### src/rtl/gfx_pkg.sv
// Shared opcodes, FSM state encoding and operand sizing helpers for gfx_cmd_engine.
package gfx_pkg;

    localparam logic [7:0] OP_POINT = 8'h50;
    localparam logic [7:0] OP_LINE  = 8'h4C;
    localparam logic [7:0] OP_RECT  = 8'h52;

    typedef enum logic [1:0] {IDLE, LOAD, SETUP, EMIT} state_t;

    // Bytes per coordinate / colour field, little-endian on the byte stream.
    function automatic int NB(input int cw);
        return (cw + 7) / 8;
    endfunction

    function automatic int NC(input int colw);
        return (colw + 7) / 8;
    endfunction

    function automatic logic is_opcode(input logic [7:0] b);
        return (b == OP_POINT) || (b == OP_LINE) || (b == OP_RECT);
    endfunction

endpackage

### src/rtl/gfx_cmd_engine_bresenham_step.sv
// One combinational Bresenham iteration: next (x, y, err) and whether (x, y) is the endpoint.
module bresenham_step
    import gfx_pkg::*;
#(
    parameter int CW = 8
) (
    input  logic [CW-1:0]        x,
    input  logic [CW-1:0]        y,
    input  logic [CW-1:0]        xe,
    input  logic [CW-1:0]        ye,
    input  logic signed [CW+1:0] err,
    input  logic signed [CW+1:0] dx,
    input  logic signed [CW+1:0] dy,
    input  logic                 sx,   // 1 = step towards smaller x
    input  logic                 sy,   // 1 = step towards smaller y
    output logic [CW-1:0]        x_next,
    output logic [CW-1:0]        y_next,
    output logic signed [CW+1:0] err_next,
    output logic                 done
);

    logic signed [CW+2:0] e2;
    logic signed [CW+2:0] dx_w;
    logic signed [CW+2:0] dy_w;

    // NOTE: blocking assignments here are intentional; err_next is accumulated
    // in program order, and every output gets a default first so no latch is inferred.
    always_comb begin
        e2       = {err, 1'b0};
        dx_w     = {dx[CW+1], dx};
        dy_w     = {dy[CW+1], dy};
        done     = (x == xe) && (y == ye);
        x_next   = x;
        y_next   = y;
        err_next = err;
        if (e2 >= dy_w) begin
            err_next = err_next + dy;
            x_next   = sx ? x - 1'b1 : x + 1'b1;
        end
        if (e2 <= dx_w) begin
            err_next = err_next + dx;
            y_next   = sy ? y - 1'b1 : y + 1'b1;
        end
    end

endmodule

### src/rtl/gfx_cmd_engine.sv
// Byte-serial graphics command engine: collects point/line/rect operands and
// streams the rasterised (x, y, colour) pixels on a valid/ready port.
module gfx_cmd_engine
    import gfx_pkg::*;
#(
    parameter int CW   = 8,
    parameter int COLW = 8
) (
    input  logic            clk,
    input  logic            rst,
    input  logic [7:0]      cmd_data,
    input  logic            cmd_valid,
    output logic            cmd_ready,
    output logic [CW-1:0]   pix_x,
    output logic [CW-1:0]   pix_y,
    output logic [COLW-1:0] pix_color,
    output logic            pix_valid,
    input  logic            pix_ready,
    output logic            busy,
    output logic            err_cmd
);

    localparam int NBY  = NB(CW);
    localparam int NCY  = NC(COLW);
    localparam int TOT  = 4 * NBY + NCY;
    localparam int CNTW = $clog2(TOT);
    localparam logic [CNTW-1:0] LAST_SHORT = CNTW'(2 * NBY + NCY - 1);
    localparam logic [CNTW-1:0] LAST_LONG  = CNTW'(TOT - 1);

    typedef logic signed [CW+1:0] sword_t;

    state_t          state, state_nx;
    logic [7:0]      op;
    logic [CNTW-1:0] cnt;
    logic [8*TOT-1:0] opr;
    logic [CW-1:0]   x, y, xe, ye, xlo;
    logic [COLW-1:0] color;
    sword_t          err, dx, dy;
    logic            sx, sy;

    logic            accept, last_byte, is_rect, step_done, done, pix_fire;
    logic [CW-1:0]   bx_next, by_next;
    sword_t          berr_next;

    // After a full shift the fields sit as X0, Y0, X1, Y1, C. A point shifts in
    // fewer bytes, so its X, Y, C land in the X1, Y1, C slots.
    logic [CW-1:0]   f_x0, f_y0, f_x1, f_y1, f_xs, f_ys;
    logic [CW-1:0]   x_min, x_max, y_min, y_max;
    logic [COLW-1:0] f_c;
    sword_t          ddx, ddy, adx, ady;

    assign f_x0  = opr[0 +: CW];
    assign f_y0  = opr[8*NBY +: CW];
    assign f_x1  = opr[16*NBY +: CW];
    assign f_y1  = opr[24*NBY +: CW];
    assign f_c   = opr[32*NBY +: COLW];
    assign f_xs  = (op == OP_POINT) ? f_x1 : f_x0;
    assign f_ys  = (op == OP_POINT) ? f_y1 : f_y0;
    assign ddx   = $signed({2'b00, f_x1}) - $signed({2'b00, f_xs});
    assign ddy   = $signed({2'b00, f_y1}) - $signed({2'b00, f_ys});
    assign adx   = ddx[CW+1] ? -ddx : ddx;
    assign ady   = ddy[CW+1] ? -ddy : ddy;
    assign x_min = (f_x0 < f_x1) ? f_x0 : f_x1;
    assign x_max = (f_x0 < f_x1) ? f_x1 : f_x0;
    assign y_min = (f_y0 < f_y1) ? f_y0 : f_y1;
    assign y_max = (f_y0 < f_y1) ? f_y1 : f_y0;

    assign accept    = cmd_valid && cmd_ready;
    assign is_rect   = (op == OP_RECT);
    assign last_byte = (state == LOAD) && accept &&
                       (cnt == ((op == OP_POINT) ? LAST_SHORT : LAST_LONG));
    assign done      = is_rect ? ((x == xe) && (y == ye)) : step_done;
    assign pix_fire  = pix_valid && pix_ready;

    assign pix_x     = x;
    assign pix_y     = y;
    assign pix_color = color;

    bresenham_step #(.CW(CW)) u_step (
        .x        (x),
        .y        (y),
        .xe       (xe),
        .ye       (ye),
        .err      (err),
        .dx       (dx),
        .dy       (dy),
        .sx       (sx),
        .sy       (sy),
        .x_next   (bx_next),
        .y_next   (by_next),
        .err_next (berr_next),
        .done     (step_done)
    );

    always_ff @(posedge clk or posedge rst) begin
        if (rst) state <= IDLE;
        else     state <= state_nx;
    end

    always_comb begin
        state_nx = state;
        case (state)
            IDLE:    if (accept && is_opcode(cmd_data)) state_nx = LOAD;
            LOAD:    if (last_byte) state_nx = SETUP;
            SETUP:   state_nx = EMIT;
            EMIT:    if (pix_fire && done) state_nx = IDLE;
            default: state_nx = IDLE;
        endcase
    end

    // cmd_ready is masked by rst so the host sees it low while reset is held.
    always_comb begin
        cmd_ready = ((state == IDLE) || (state == LOAD)) && !rst;
        busy      = (state != IDLE);
        pix_valid = (state == EMIT);
    end

    always_ff @(posedge clk or posedge rst) begin
        if (rst) begin
            op      <= '0;
            cnt     <= '0;
            x       <= '0;
            y       <= '0;
            xe      <= '0;
            ye      <= '0;
            xlo     <= '0;
            color   <= '0;
            err     <= '0;
            dx      <= '0;
            dy      <= '0;
            sx      <= 1'b0;
            sy      <= 1'b0;
            err_cmd <= 1'b0;
        end else begin
            err_cmd <= (state == IDLE) && accept && !is_opcode(cmd_data);
            case (state)
                IDLE: begin
                    cnt <= '0;
                    if (accept) op <= cmd_data;
                end
                LOAD: if (accept) cnt <= cnt + 1'b1;
                SETUP: begin
                    color <= f_c;
                    if (is_rect) begin
                        x   <= x_min;
                        xlo <= x_min;
                        xe  <= x_max;
                        y   <= y_min;
                        ye  <= y_max;
                    end else begin
                        x   <= f_xs;
                        y   <= f_ys;
                        xe  <= f_x1;
                        ye  <= f_y1;
                        dx  <= adx;
                        dy  <= -ady;
                        sx  <= ddx[CW+1];
                        sy  <= ddy[CW+1];
                        err <= adx - ady;
                    end
                end
                EMIT: if (pix_fire && !done) begin
                    if (is_rect) begin
                        if (x == xe) begin
                            x <= xlo;
                            y <= y + 1'b1;
                        end else begin
                            x <= x + 1'b1;
                        end
                    end else begin
                        x   <= bx_next;
                        y   <= by_next;
                        err <= berr_next;
                    end
                end
                default: ;
            endcase
        end
    end

    // NOTE: the operand register has no reset; it is only read in SETUP,
    // after every byte it contributes has been freshly shifted in.
    always_ff @(posedge clk) begin
        if (accept && (state == LOAD)) opr <= {cmd_data, opr[8*TOT-1:8]};
    end

endmodule

### config.mk
export PLATFORM = asap7
export DESIGN_NAME = gfx_cmd_engine
export DESIGN_NICKNAME = d
export VERILOG_FILES = /design/src/rtl/gfx_pkg.sv /design/src/rtl/gfx_cmd_engine_bresenham_step.sv /design/src/rtl/gfx_cmd_engine.sv
export SDC_FILE = /design/constraint.sdc
export NUM_CORES = 1
export LEC_CHECK = 0
export ABC_CLOCK_PERIOD_IN_PS = 1270
export BUFFER_PORTS_ARGS = -buffer_cell BUFx2_ASAP7_75t_R
export CORE_MARGIN = 3
export CORE_UTILIZATION = 60
export CORNER = BC
export DETAILED_ROUTE_END_ITERATION = 10
export HOLD_SLACK_MARGIN = 3.0
export PLACE_DENSITY = 0.78
export REMOVE_ABC_BUFFERS = 1
export SYNTH_ARGS = -nofsm -noshare
export SYNTH_HDL_FRONTEND = slang
export SYNTH_HIERARCHICAL = 1
export SYNTH_MINIMUM_KEEP_SIZE = 0
export SYNTH_SLANG_ARGS = --single-unit
export TNS_END_PERCENT = 100
### constraint.sdc
# times in ps, capacitances in fF
create_clock -name clk -period 1270 [get_ports clk]
set_clock_uncertainty 10 [all_clocks]
set_input_delay 127 -clock clk [delete_from_list [all_inputs] [get_ports clk]]
set_output_delay 127 -clock clk [all_outputs]
set_load 1 [all_outputs]
==> key figures, run 1 <==
Synthesis
  – Sequential fraction of the synthesis area: 0.268
  – Fraction of the mapped netlist area in adder cells: 0.0282
  – Cell count after synthesis: 1378
  – Flip-flop and latch count after synthesis: 131
  – Cell Area, Synth: 172 µm²
  – Yosys top cell area share: 0.200
  – Simple-gate area share of the yosys netlist: 0.214
  – Compound-gate portion of the synthesized area: 0.272
  – Yosys warning count: 33
  – Async SR Flop Fraction: 0.695
  – Top cell type by total area after synthesis: DFFASRHQNx1_ASAP7_75t_R
  – Parity-gate share of the synthesized area counting xor and xnor cells: 0.136
  – Most used flip-flop cell after synthesis: DFFASRHQNx1_ASAP7_75t_R
  – Synthesized area divided by synthesized cell count: 0.125 µm²
  – Largest cells by area after synthesis: DFFASRHQNx1_ASAP7_75t_R, XNOR2x2_ASAP7_75t_R, NAND2x1_ASAP7_75t_R
  – Most frequent cell after synthesis: INVx1_ASAP7_75t_R
  – Combinational family with the most area after synthesis: compound AO/OA/AOI/OAI gates
  – Synth unique cells: 53
  – Top cell types by occurrence after synthesis: INVx1_ASAP7_75t_R, NAND2x1_ASAP7_75t_R, XNOR2x2_ASAP7_75t_R

Layout
  – Area growth syn-to-layout: 6.29%
  – Net count, final: 1478
  – Share of layout cells above drive strength 1: 0.352
  – Layout fillers: 1529
  – Post-layout util: 0.657
  – Antenna Cells: 0

Placed design
  – Final GP Congestion: 0.570
  – Port Buf Inserts: 39
  – Post-DP HPWL: 2840 µm

CTS
  – Post-CTS Setup Inserts: 0
  – TritonCTS sink count: 131
  – CTS tree: built
  – Total CTS buffers: 17
  – Max Root-Sink Buffers: 2
  – Hold buffers post-CTS: 0
  – Post-cts gate resize count: 0
  – Deepest level of the CTS H-tree: 4
  – Clock transition at the registers of the reported paths: 12 ps
  – Root Buffer Master: BUFx4_ASAP7_75t_R
  – Clock network latency to the later pin of the worst-skew pair: 65 ps

Die
  – Placeable core region: 278 µm²
  – Num ports: 40
  – Initial cell density of the core: 0.618
  – Placement row count: 61
  – Die boundary width: 22.9 µm
  – DIE AREA: 526 µm²
  – Die extent in y: 22.9 µm

Route
  – Post-route DRC: 0
  – Number of iterations in the first detailed-routing pass: 4
  – Number of vias in the routed layout: 12.6k
  – Violation count after the first detailed-route iteration: 339
  – Vias per cell: 7.93
  – DRT Wirelength: 3700 µm
  – Detail Route Antenna Nets: 0
  – Detail-routed net length per standard cell: 2.32 µm

Worst hold path
  – Tightest Hold Check Type: reg2reg

Setup path
  – Kind of launch point of the worst setup path: flip-flop
  – Worst reg2reg setup slack: 789 ps
  – Peak fanout along the critical path: 7
  – Req. time, crit path: 1318 ps
  – Critical path type: reg2reg
  – Worst path arrival time: 528 ps
  – Worst setup EP type: flip-flop

STA
  – Final cycle utilization of the critical path: 0.379
  – Pins over their slew limit: 0
  – Setup repair after global routing missed its margin: no
  – Max-slew headroom at the worst pin: 0.180
  – Aggregate negative setup slack: 0 ps
  – Final number of hold-violating endpoints: 0
  – Time the worst path needs with I/O delays and setup: 481 ps
  – Transition time at the pin with the least slew margin: 262 ps
  – Worst hold margin: 29.7 ps
  – FMAX: 2080 MHz
  – Total setup violations reported at the end of the flow: 0

Global routing
  – Sum of overflow across all layers after global routing: 0
  – Maximum number of pins on one net before global-route repair: 69
  – Number of global-route vias before repair: 11.0k
  – Total routing resource utilization after global routing: 0.0826
  – First-pass GRT wire length: 5780 µm

Flow run
  – Max-capacitance violation count: 0

Outcome
  – Outcome: finished clean
## cell usage in the layout (no fill, tap or decap), drive strengths merged, types with 6 or more instances in the layout
master,count
AND2,59
AND3,39
AND4,13
AND5,7
AO21,115
AO22,12
AO221,7
AO32,8
AOI21,37
AOI211,11
AOI22,6
BUF,66
DFFASRHQN,91
DFFHQN,40
FA,9
INV,182
MAJ,23
NAND2,141
NOR2,49
NOR3,6
OA21,106
OA211,57
OA31,9
OAI21,24
OR2,18
OR3,49
OR4,18
TIEHI,91
TIELO,6
XNOR2,119
XOR2,27
## routing by layer
layer | global-route usage | wire (µm) | up-vias | part of all wire
M7 | 0 | 0 | - | 0
M1 | - | - | 4702 | -
M4 | 0.0219 | 416 | 61 | 0.11
M5 | 0.0105 | 40 | 0 | 0.011
M2 | 0.202 | 1440 | 7084 | 0.39
M6 | 0 | 0 | 0 | 0
M3 | 0.165 | 1800 | 785 | 0.49
## metrics by stage
step	std cells	worst slack [ps]	cell area, µm²
CTS	1592	790	183
detailed placement	1560	794	177
finish	1592	789	183
global route	1592	777	183
global placement	1560	797	177
floorplan	1395	626	170
## worst paths after layout
kind	start	endpoint	cells after the start
worst min-delay path	dy[9]	dy[9]	1
min in group asynchronous	rst	pix_color[7]	2
worst max register to register	err[0]	err[9]	21
worst max-delay path	err[0]	err[9]	21
max in group asynchronous	rst	pix_x[1]	3
worst min register to register	dy[9]	dy[9]	1
## sequential cells by signal, indices dropped and copies added (netlist names), 2 cells and up
signal and count:
xlo 8, pix_y 8, state 2, dy 9, dx 8, xe 8, op 8, cnt 3
ye 8, err 10, pix_color 8, opr 40, pix_x 8
## worst max-delay path: stages (launching register included)
cell	delay, ps
DFFASRHQNx1_ASAP7_75t_R	39
INVx1_ASAP7_75t_R	19
AND2x2_ASAP7_75t_R	24
FAx1_ASAP7_75t_R	15
INVx1_ASAP7_75t_R	12
FAx1_ASAP7_75t_R	17
INVx1_ASAP7_75t_R	12
FAx1_ASAP7_75t_R	17
INVx1_ASAP7_75t_R	16
MAJx2_ASAP7_75t_R	23
MAJx2_ASAP7_75t_R	22
XNOR2x2_ASAP7_75t_R	21
AND3x1_ASAP7_75t_R	19
XNOR2x2_ASAP7_75t_R	31
XOR2x2_ASAP7_75t_R	27
NAND2x1_ASAP7_75t_R	7
OA31x2_ASAP7_75t_R	19
OA21x2_ASAP7_75t_R	21
AO222x2_ASAP7_75t_R	29
OR4x1_ASAP7_75t_R	26
OR3x1_ASAP7_75t_R	18
OA211x2_ASAP7_75t_R	27
## cells by family after synthesis
family	Yosys count
fa+ha+maj	32
simple gates	403
compound gates	412
flops	131
other cells	2
xor+xnor	146
buf+inv	252
## layout make-up
type / instances / area [µm²] / area share
clock buffer: 23 / 5.09 / 0.0278
clock inverter: 9 / 0.962 / 0.00526
inverter: 174 / 7.63 / 0.0417
multi-input combinational: 993 / 112 / 0.613
sequential: 131 / 46.2 / 0.252
tap: 122 / 3.56 / 0.0194
tie: 97 / 4.24 / 0.0232
timing repair buffer: 43 / 3.19 / 0.0175
Power of run 1 is not shown: default switching activity piles up to over one toggle a cycle in this logic, so the estimate is an artifact.
==> run 2, diff against run 1 <==
--- a/config.mk
+++ b/config.mk
@@ -5,7 +5,7 @@
 export SDC_FILE = /design/constraint.sdc
 export NUM_CORES = 1
 export LEC_CHECK = 0
-export ABC_CLOCK_PERIOD_IN_PS = 1270
+export ABC_CLOCK_PERIOD_IN_PS = 500
 export BUFFER_PORTS_ARGS = -buffer_cell BUFx2_ASAP7_75t_R
 export CORE_MARGIN = 3
 export CORE_UTILIZATION = 60
==> constraint.sdc (replaced) <==
# times in ps, capacitances in fF
create_clock -name clk -period 500 [get_ports clk]
set_clock_uncertainty 10 [all_clocks]
set_input_delay 50 -clock clk [delete_from_list [all_inputs] [get_ports clk]]
set_output_delay 50 -clock clk [all_outputs]
set_load 1 [all_outputs]
==> run 2 against run 1 <==
  * Setup slack got worse by 760 ps
  * Critical path type unchanged
  * Sequential share of layout area fell by 0.35 points
  * Via count rose by 0.47%
  * Non-clock buffer count rose by 27
  * Flip-flop and latch count did not move
  * Register-to-register slack got worse by 760 ps
  * Final cell count rose by 1.7%
==> key figures, run 2 (synthesis gave the netlist of run 1 again) <==
Route
  – Detail-routed net length per standard cell: 2.28 µm (-2.1%)
  – Vias per cell: 7.84 (-1.2%)
  – Number of vias in the routed layout: 12.7k (+0.47%)
  – DRT Wirelength: 3680 µm (-0.41%)
  – Number of iterations in the first detailed-routing pass: 4 (unchanged)
  – Post-route DRC: 0 (unchanged)
  – Detail Route Antenna Nets: 0 (unchanged)
  – Violation count after the first detailed-route iteration: 297 (-12%)

Layout
  – Total area of multi-input combinational cells: 112 µm² (unchanged)
  – Largest register FFs: 40 (unchanged)
  – Share of layout cells above drive strength 1: 0.365 (+0.0123)
  – Leading registers by flop count: opr x40, err x10, dy x9
  – Area growth syn-to-layout: 7.76%
  – Most frequent standard cell in the layout excluding fill and tap cells: INVx1_ASAP7_75t_R
  – Highest-count cells in the layout ignoring fill and taps: INVx1_ASAP7_75t_R, NAND2x1_ASAP7_75t_R, XNOR2x2_ASAP7_75t_R
  – Antenna Cells: 0 (unchanged)
  – Top register by number of flip-flops: opr
  – Net count, final: 1505 (+1.8%)
  – Register cell area after layout: 46.2 µm² (unchanged)
  – Layout fillers: 1472 (-3.7%)

Placed design
  – Worst-case setup slack after placement: 29.1 ps (-765 ps)
  – Final GP Congestion: 0.581 (+2.0%)
  – Port Buf Inserts: 39 (unchanged)
  – Post-DP HPWL: 2850 µm (+0.23%)

Die
  – Die extent in y: 22.9 µm (unchanged)
  – Initial cell density of the core: 0.618 (unchanged)
  – Placement row count: 61 (unchanged)
  – DIE AREA: 526 µm² (unchanged)
  – Placeable core region: 278 µm² (unchanged)
  – Die boundary width: 22.9 µm (unchanged)
  – Num ports: 40 (unchanged)

Outcome
  – Outcome: finished clean

Global routing
  – Sum of overflow across all layers after global routing: 0 (unchanged)
  – First-pass GRT wire length: 5750 µm (-0.45%)
  – Total routing resource utilization after global routing: 0.0820 (-0.000602)
  – Maximum number of pins on one net before global-route repair: 64 (-7.2%)
  – Number of global-route vias before repair: 11.1k (+0.67%)

CTS
  – Post-CTS Setup Inserts: 0 (unchanged)
  – Max Root-Sink Buffers: 2 (unchanged)
  – Clock transition at the registers of the reported paths: 17 ps (+6 ps)
  – Clock network latency to the later pin of the worst-skew pair: 67 ps (+3 ps)
  – Total CTS buffers: 17 (unchanged)
  – TritonCTS sink count: 131 (unchanged)
  – Root Buffer Master: BUFx4_ASAP7_75t_R
  – Deepest level of the CTS H-tree: 4 (unchanged)
  – CTS tree: built

Setup path
  – Req. time, crit path: 548 ps (-770 ps)
  – Worst path arrival time: 521 ps (-7 ps)
  – Critical path type: reg2reg
  – Kind of launch point of the worst setup path: flip-flop
  – Peak fanout along the critical path: 6 (-1)
  – Worst setup EP type: flip-flop

Worst hold path
  – Tightest Hold Check Type: in2async

STA
  – Final cycle utilization of the critical path: 0.948 (+0.569)
  – Time the worst path needs with I/O delays and setup: 474 ps (-6.92 ps)
  – Post-route worst setup slack: 26.2 ps (-763 ps)
  – FMAX: 2110 MHz (+1.5%)
  – Final number of hold-violating endpoints: 0 (unchanged)
  – Total setup violations reported at the end of the flow: 0 (unchanged)
  – Transition time at the pin with the least slew margin: 170 ps (-92.0 ps)
  – Max-slew headroom at the worst pin: 0.468 (+0.287)
  – Setup repair after global routing missed its margin: no
  – Pins over their slew limit: 0 (unchanged)

Flow run
  – Max-capacitance violation count: 0 (unchanged)
-- run 2: cell count changes in the layout (fill, tap and decap cells not counted), moves of 2 or more --
| cell | delta |
|---|---|
| BUFx2_ASAP7_75t_R | +19 |
| BUFx3_ASAP7_75t_R | +6 |
| BUFx24_ASAP7_75t_R | -3 |
| CKINVDCx6p67_ASAP7_75t_R | +3 |
| CKINVDCx5p33_ASAP7_75t_R | +2 |
| INVx3_ASAP7_75t_R | -2 |
| INVx4_ASAP7_75t_R | +2 |
| INVx6_ASAP7_75t_R | +2 |
-- run 2: path summary, 6_finish.rpt --
kind                            slack, ps   startpoint  depth (start not counted)      endpoint
max in group asynchronous             351          rst                          4      pix_x[2]
worst max register to register         26        dy[0]                         21        err[9]
worst min register to register         28       xlo[7]                          1        xlo[7]
worst min-delay path                    4          rst                          3  pix_color[6]
min in group clk                        6  cmd_data[3]                          3         op[3]
worst max-delay path                   26        dy[0]                         21        err[9]
-- run 2: critical path, stage by stage (launching register included) --
cell	delay (ps)
DFFASRHQNx1_ASAP7_75t_R	39
INVx1_ASAP7_75t_R	16
AND2x2_ASAP7_75t_R	20
FAx1_ASAP7_75t_R	14
INVx1_ASAP7_75t_R	12
FAx1_ASAP7_75t_R	17
INVx1_ASAP7_75t_R	12
FAx1_ASAP7_75t_R	18
INVx1_ASAP7_75t_R	17
MAJx2_ASAP7_75t_R	23
MAJx2_ASAP7_75t_R	22
XNOR2x2_ASAP7_75t_R	21
AND3x1_ASAP7_75t_R	19
XNOR2x2_ASAP7_75t_R	31
XOR2x2_ASAP7_75t_R	27
NAND2x1_ASAP7_75t_R	7
OA31x2_ASAP7_75t_R	19
OA21x2_ASAP7_75t_R	21
AO222x2_ASAP7_75t_R	29
OR4x1_ASAP7_75t_R	26
OR3x1_ASAP7_75t_R	18
OA211x2_ASAP7_75t_R	27
-- run 2: timing repair --
| action | 4_1_cts | 5_1_grt |
|---|---|---|
| hold buffers | 15 | 5 |
| resized for setup | 0 | 0 |
| endpoints found under the hold margin | 24 | 8 |
-- run 2: metrics by stage --
stage          area [µm²]   util  hold WS, ps  setup TNS (ps)  std cells
5_1_grt               185  0.666         3.55               0       1619
2_1_floorplan         170      -         26.2           -1018       1395
4_1_cts               185  0.665         3.01               0       1614
3_3_place_gp          178  0.638         27.5               0       1567
3_5_place_dp          178  0.638         28.2               0       1567
6_report              185  0.666         3.76               0       1619
-- run 2: cell type report --
class                   instances  share of cell area
flip-flops and latches        131               0.249
clock inverters                15              0.0167
repair buffers                 70              0.0287
clock buffers                  17              0.0182
tie cells                      97              0.0229
well taps                     122              0.0192
multi-input cells             993               0.604
inverters                     174              0.0411
-- run 2: metal layers --
metal / part of all wire / vias to the layer above / global-route usage / wire length [µm]
M7: 0 / - / 0 / 0
M4: 0.12 / 51 / 0.0214 / 428
M5: 0.011 / 0 / 0.0106 / 39
M6: 0 / 0 / 0 / 0
M3: 0.49 / 824 / 0.164 / 1800
M1: - / 4753 / - / -
M2: 0.38 / 7064 / 0.200 / 1420
Power of run 2 is left out for the same reason.
==> run 3, diff against run 2 <==
--- a/config.mk
+++ b/config.mk
@@ -5,10 +5,10 @@
 export SDC_FILE = /design/constraint.sdc
 export NUM_CORES = 1
 export LEC_CHECK = 0
-export ABC_CLOCK_PERIOD_IN_PS = 500
+export ABC_CLOCK_PERIOD_IN_PS = 390
 export BUFFER_PORTS_ARGS = -buffer_cell BUFx2_ASAP7_75t_R
 export CORE_MARGIN = 3
-export CORE_UTILIZATION = 60
+export CORE_UTILIZATION = 57
 export CORNER = BC
 export DETAILED_ROUTE_END_ITERATION = 10
 export HOLD_SLACK_MARGIN = 3.0
@@ -16,7 +16,5 @@
 export REMOVE_ABC_BUFFERS = 1
 export SYNTH_ARGS = -nofsm -noshare
 export SYNTH_HDL_FRONTEND = slang
-export SYNTH_HIERARCHICAL = 1
-export SYNTH_MINIMUM_KEEP_SIZE = 0
 export SYNTH_SLANG_ARGS = --single-unit
 export TNS_END_PERCENT = 100
==> constraint.sdc (replaced) <==
# times in ps, capacitances in fF
create_clock -name clk -period 390 [get_ports clk]
set_clock_uncertainty 10 [all_clocks]
set_input_delay 39 -clock clk [delete_from_list [all_inputs] [get_ports clk]]
set_output_delay 39 -clock clk [all_outputs]
set_load 1 [all_outputs]
==> run 3 against run 2 <==
  * The flow now finishes with violations (hold timing, setup timing)
  * Design area decreased by 3.5%
  * Largest cell class unchanged
  * Clock-buffer cell count is 1 higher
  * Global-route usage increased by 0.067 points
  * Register-to-register slack got worse by 57 ps
  * Setup slack worse by 57 ps
==> key figures, run 3 <==
Synthesis
  – Most frequent cell after synthesis: INVx1_ASAP7_75t_R
  – Largest cells by area after synthesis: DFFASRHQNx1_ASAP7_75t_R, XNOR2x2_ASAP7_75t_R, DFFHQNx1_ASAP7_75t_R
  – Top cell type by total area after synthesis: DFFASRHQNx1_ASAP7_75t_R
  – Most used flip-flop cell after synthesis: DFFASRHQNx1_ASAP7_75t_R
  – Cell count after synthesis: 1188 (-14%)
  – Synthesized area divided by synthesized cell count: 0.127 µm² (+1.5%)
  – Top cell types by occurrence after synthesis: INVx1_ASAP7_75t_R, NAND2x1_ASAP7_75t_R, OA21x2_ASAP7_75t_R
  – Async SR Flop Fraction: 0.695 (unchanged)
  – Yosys warning count: 1 (-97%)
  – Sequential fraction of the synthesis area: 0.307 (+0.0384)
  – Yosys top cell area share: 0.229 (+0.0287)
  – Cell Area, Synth: 151 µm² (-13%)
  – Synth unique cells: 47 (-11%)
  – Flip-flop and latch count after synthesis: 131 (unchanged)

CTS
  – Root Buffer Master: BUFx4_ASAP7_75t_R
  – CTS tree: built
  – Clock network latency to the later pin of the worst-skew pair: 67 ps (about the same)
  – Max Root-Sink Buffers: 2 (unchanged)
  – TritonCTS sink count: 131 (unchanged)
  – Clock transition at the registers of the reported paths: 17 ps (about the same)
  – Deepest level of the CTS H-tree: 4 (unchanged)
  – Total CTS buffers: 17 (unchanged)

Global routing
  – Maximum number of pins on one net before global-route repair: 92 (+44%)
  – Sum of overflow across all layers after global routing: 0 (unchanged)
  – Total routing resource utilization after global routing: 0.0826 (+0.000670)
  – Number of global-route vias before repair: 10.7k (-3.5%)
  – First-pass GRT wire length: 5460 µm (-5.1%)

Setup path
  – Worst-path cell with the longest stage delay: DFFASRHQNx1_ASAP7_75t_R
  – Critical path type: reg2reg
  – Worst path arrival time: 459 ps (-63 ps)
  – Worst-path cell chain: AND5x2 -> BUFx6f -> AOI22x1 -> AO31x2 -> AO221x1 -> AND4x1 -> XNOR2x2 -> OR2x2 -> MAJx2 -> AO221x1 -> AO31x2 -> MAJx2 -> OAI21x1 -> FAx1 -> OR3x1 -> OA21x2 -> AND3x2
  – Largest stage delay on the critical path: 46 ps (+7 ps)
  – Req. time, crit path: 428 ps (-120 ps)
  – Cell depth of the worst flop-to-flop path: 17 (-19%)
  – Peak fanout along the critical path: 4 (-2)
  – Number of buffers and inverters on the critical path: 1 (-3)
  – Terminus of the critical flop-to-flop path: err[7]
  – CP delay by family, top: compound AO/OA/AOI/OAI gates
  – Startpoint of the most critical register-to-register path: op[7]
  – Worst reg2reg setup slack: -31 ps (-57 ps)
  – Kind of launch point of the worst setup path: flip-flop
  – Worst setup EP type: flip-flop

Route
  – Detail-routed net length per standard cell: 2.21 µm (-2.9%)
  – Post-route DRC: 0 (unchanged)
  – M4 wire len: 402 µm (-6.1%)
  – DRT Wirelength: 3490 µm (-5.4%)
  – M3 layer wire length in the routed design: 1830 µm (+1.9%)
  – Number of iterations in the first detailed-routing pass: 4 (unchanged)
  – Number of vias in the routed layout: 11.8k (-6.9%)
  – Violation count after the first detailed-route iteration: 338 (+14%)
  – M2 WL: 1180 µm (-17%)
  – Vias per cell: 7.49 (-4.5%)
  – Detail Route Antenna Nets: 0 (unchanged)

Layout
  – Layout fillers: 1327 (-9.9%)
  – Final non-filler cell total: 1578 (-2.5%)
  – Highest-count cells in the layout ignoring fill and taps: BUFx3_ASAP7_75t_R, INVx1_ASAP7_75t_R, NAND2x1_ASAP7_75t_R
  – Share of layout cells above drive strength 1: 0.438 (+0.0729)
  – Top register by number of flip-flops: opr
  – Area growth syn-to-layout: 18.9%
  – Leading registers by flop count: opr x40, err x10, dy x9
  – Most frequent standard cell in the layout excluding fill and tap cells: BUFx3_ASAP7_75t_R
  – Largest register FFs: 40 (unchanged)
  – Antenna Cells: 0 (unchanged)
  – Net count, final: 1465 (-2.7%)

Worst hold path
  – Tightest Hold Check Type: in2async

Die
  – Die extent in y: 22.3 µm (-3.0%)
  – Num ports: 40 (unchanged)
  – Placeable core region: 258 µm² (-7.3%)
  – Placement row count: 59 (-3.3%)
  – Die boundary width: 22.3 µm (-3.0%)
  – DIE AREA: 495 µm² (-5.9%)
  – Initial cell density of the core: 0.583 (-0.0349)

STA
  – Setup repair after global routing missed its margin: yes
  – Final cycle utilization of the critical path: 1.08 (+0.132)
  – Pins over their slew limit: 0 (unchanged)
  – Max-slew headroom at the worst pin: 0.495 (+0.0270)
  – Post-route worst setup slack: -31.1 ps (-57.3 ps)
  – Transition time at the pin with the least slew margin: 162 ps (-8.64 ps)
  – FMAX: 2370 MHz (+13%)
  – Total setup violations reported at the end of the flow: 5 (+5)
  – Worst hold margin: -2.25 ps (-6.01 ps)
  – Time the worst path needs with I/O delays and setup: 421 ps (-52.7 ps)
  – Final number of hold-violating endpoints: 3 (+3)

Placed design
  – Worst-case setup slack after placement: -26.4 ps (-55.5 ps)
  – Post-DP HPWL: 2690 µm (-5.6%)
  – Dpl cells: 1515 (-3.3%)
  – Port Buf Inserts: 39 (unchanged)
  – Final GP Congestion: 0.588 (+1.2%)

Outcome
  – Outcome: complete, but fails checks
  – Violated checks: hold timing, setup timing

Flow run
  – Max-capacitance violation count: 0 (unchanged)
## run 3: changes by cell type after synthesis, moves of 12 or more
cell                 change
OA211x2_ASAP7_75t_R     -13
AOI21x1_ASAP7_75t_R     -12
XOR2x2_ASAP7_75t_R      -12
OR3x1_ASAP7_75t_R       +14
XNOR2x2_ASAP7_75t_R     -27
AO21x1_ASAP7_75t_R      -15
NAND2x1_ASAP7_75t_R     -38
INVx1_ASAP7_75t_R       -47
## run 3: area by class of cell
class / count / area [µm²] / area share
tie cells: 91 / 3.98 / 0.0222
clock inverters: 14 / 3.65 / 0.0204
repair buffers: 223 / 18.9 / 0.106
clock buffers: 18 / 3.81 / 0.0213
multi-input cells: 854 / 93.3 / 0.521
flip-flops and latches: 131 / 46.2 / 0.258
inverters: 129 / 5.72 / 0.0319
well taps: 118 / 3.44 / 0.0192
## run 3: layer usage
layer  vias up  track usage  share of wire
M1        4460            -              -
M2        6497        0.178           0.34
M3         776        0.181           0.53
M4          84       0.0232           0.12
M5           0       0.0153          0.021
M6           0            0              0
M7           -            0              0
## run 3: how the worst max path moves through the flow
stage,startpoint,end,cells past startpoint
after floorplan,rst,state[0],8
after global placement,op[6],err[7],18
after detailed placement,op[6],err[7],18
after CTS,op[7],err[7],17
after global routing,op[7],err[7],17
final,op[7],err[7],17
## run 3: timing repair
item                                    CTS  global route
resized for setup                         4             1
hold buffers                             29             0
pin swaps                                 8             3
hold endpoints to repair                 30             0
endpoints found under the setup margin    5             5
setup buffers                             2             0
## run 3: per-stage QoR
stage                util  area, µm²  setup TNS [ps]
global route        0.694        179            -182
finish              0.694        179            -122
global placement    0.654        169           -75.1
floorplan               -        149           -6494
CTS                 0.694        179            -119
detailed placement  0.654        169            -103
## run 3: kinds of logic after synthesis
kind of cell | count (synthesis) | synth area share
flops | 131 | 0.307
fa+ha+maj | 31 | 0.0299
buf+inv | 202 | 0.0746
compound gates | 345 | 0.253
xor+xnor | 106 | 0.113
other cells | 1 | 0.000291
simple gates | 372 | 0.223
## run 3: worst min-delay path, stage by stage
cell	delay, ps
BUFx2_ASAP7_75t_R	11
BUFx2_ASAP7_75t_R	15
INVx2_ASAP7_75t_R	8
BUFx6f_ASAP7_75t_R	30
Power of run 3 is left out for the same reason.
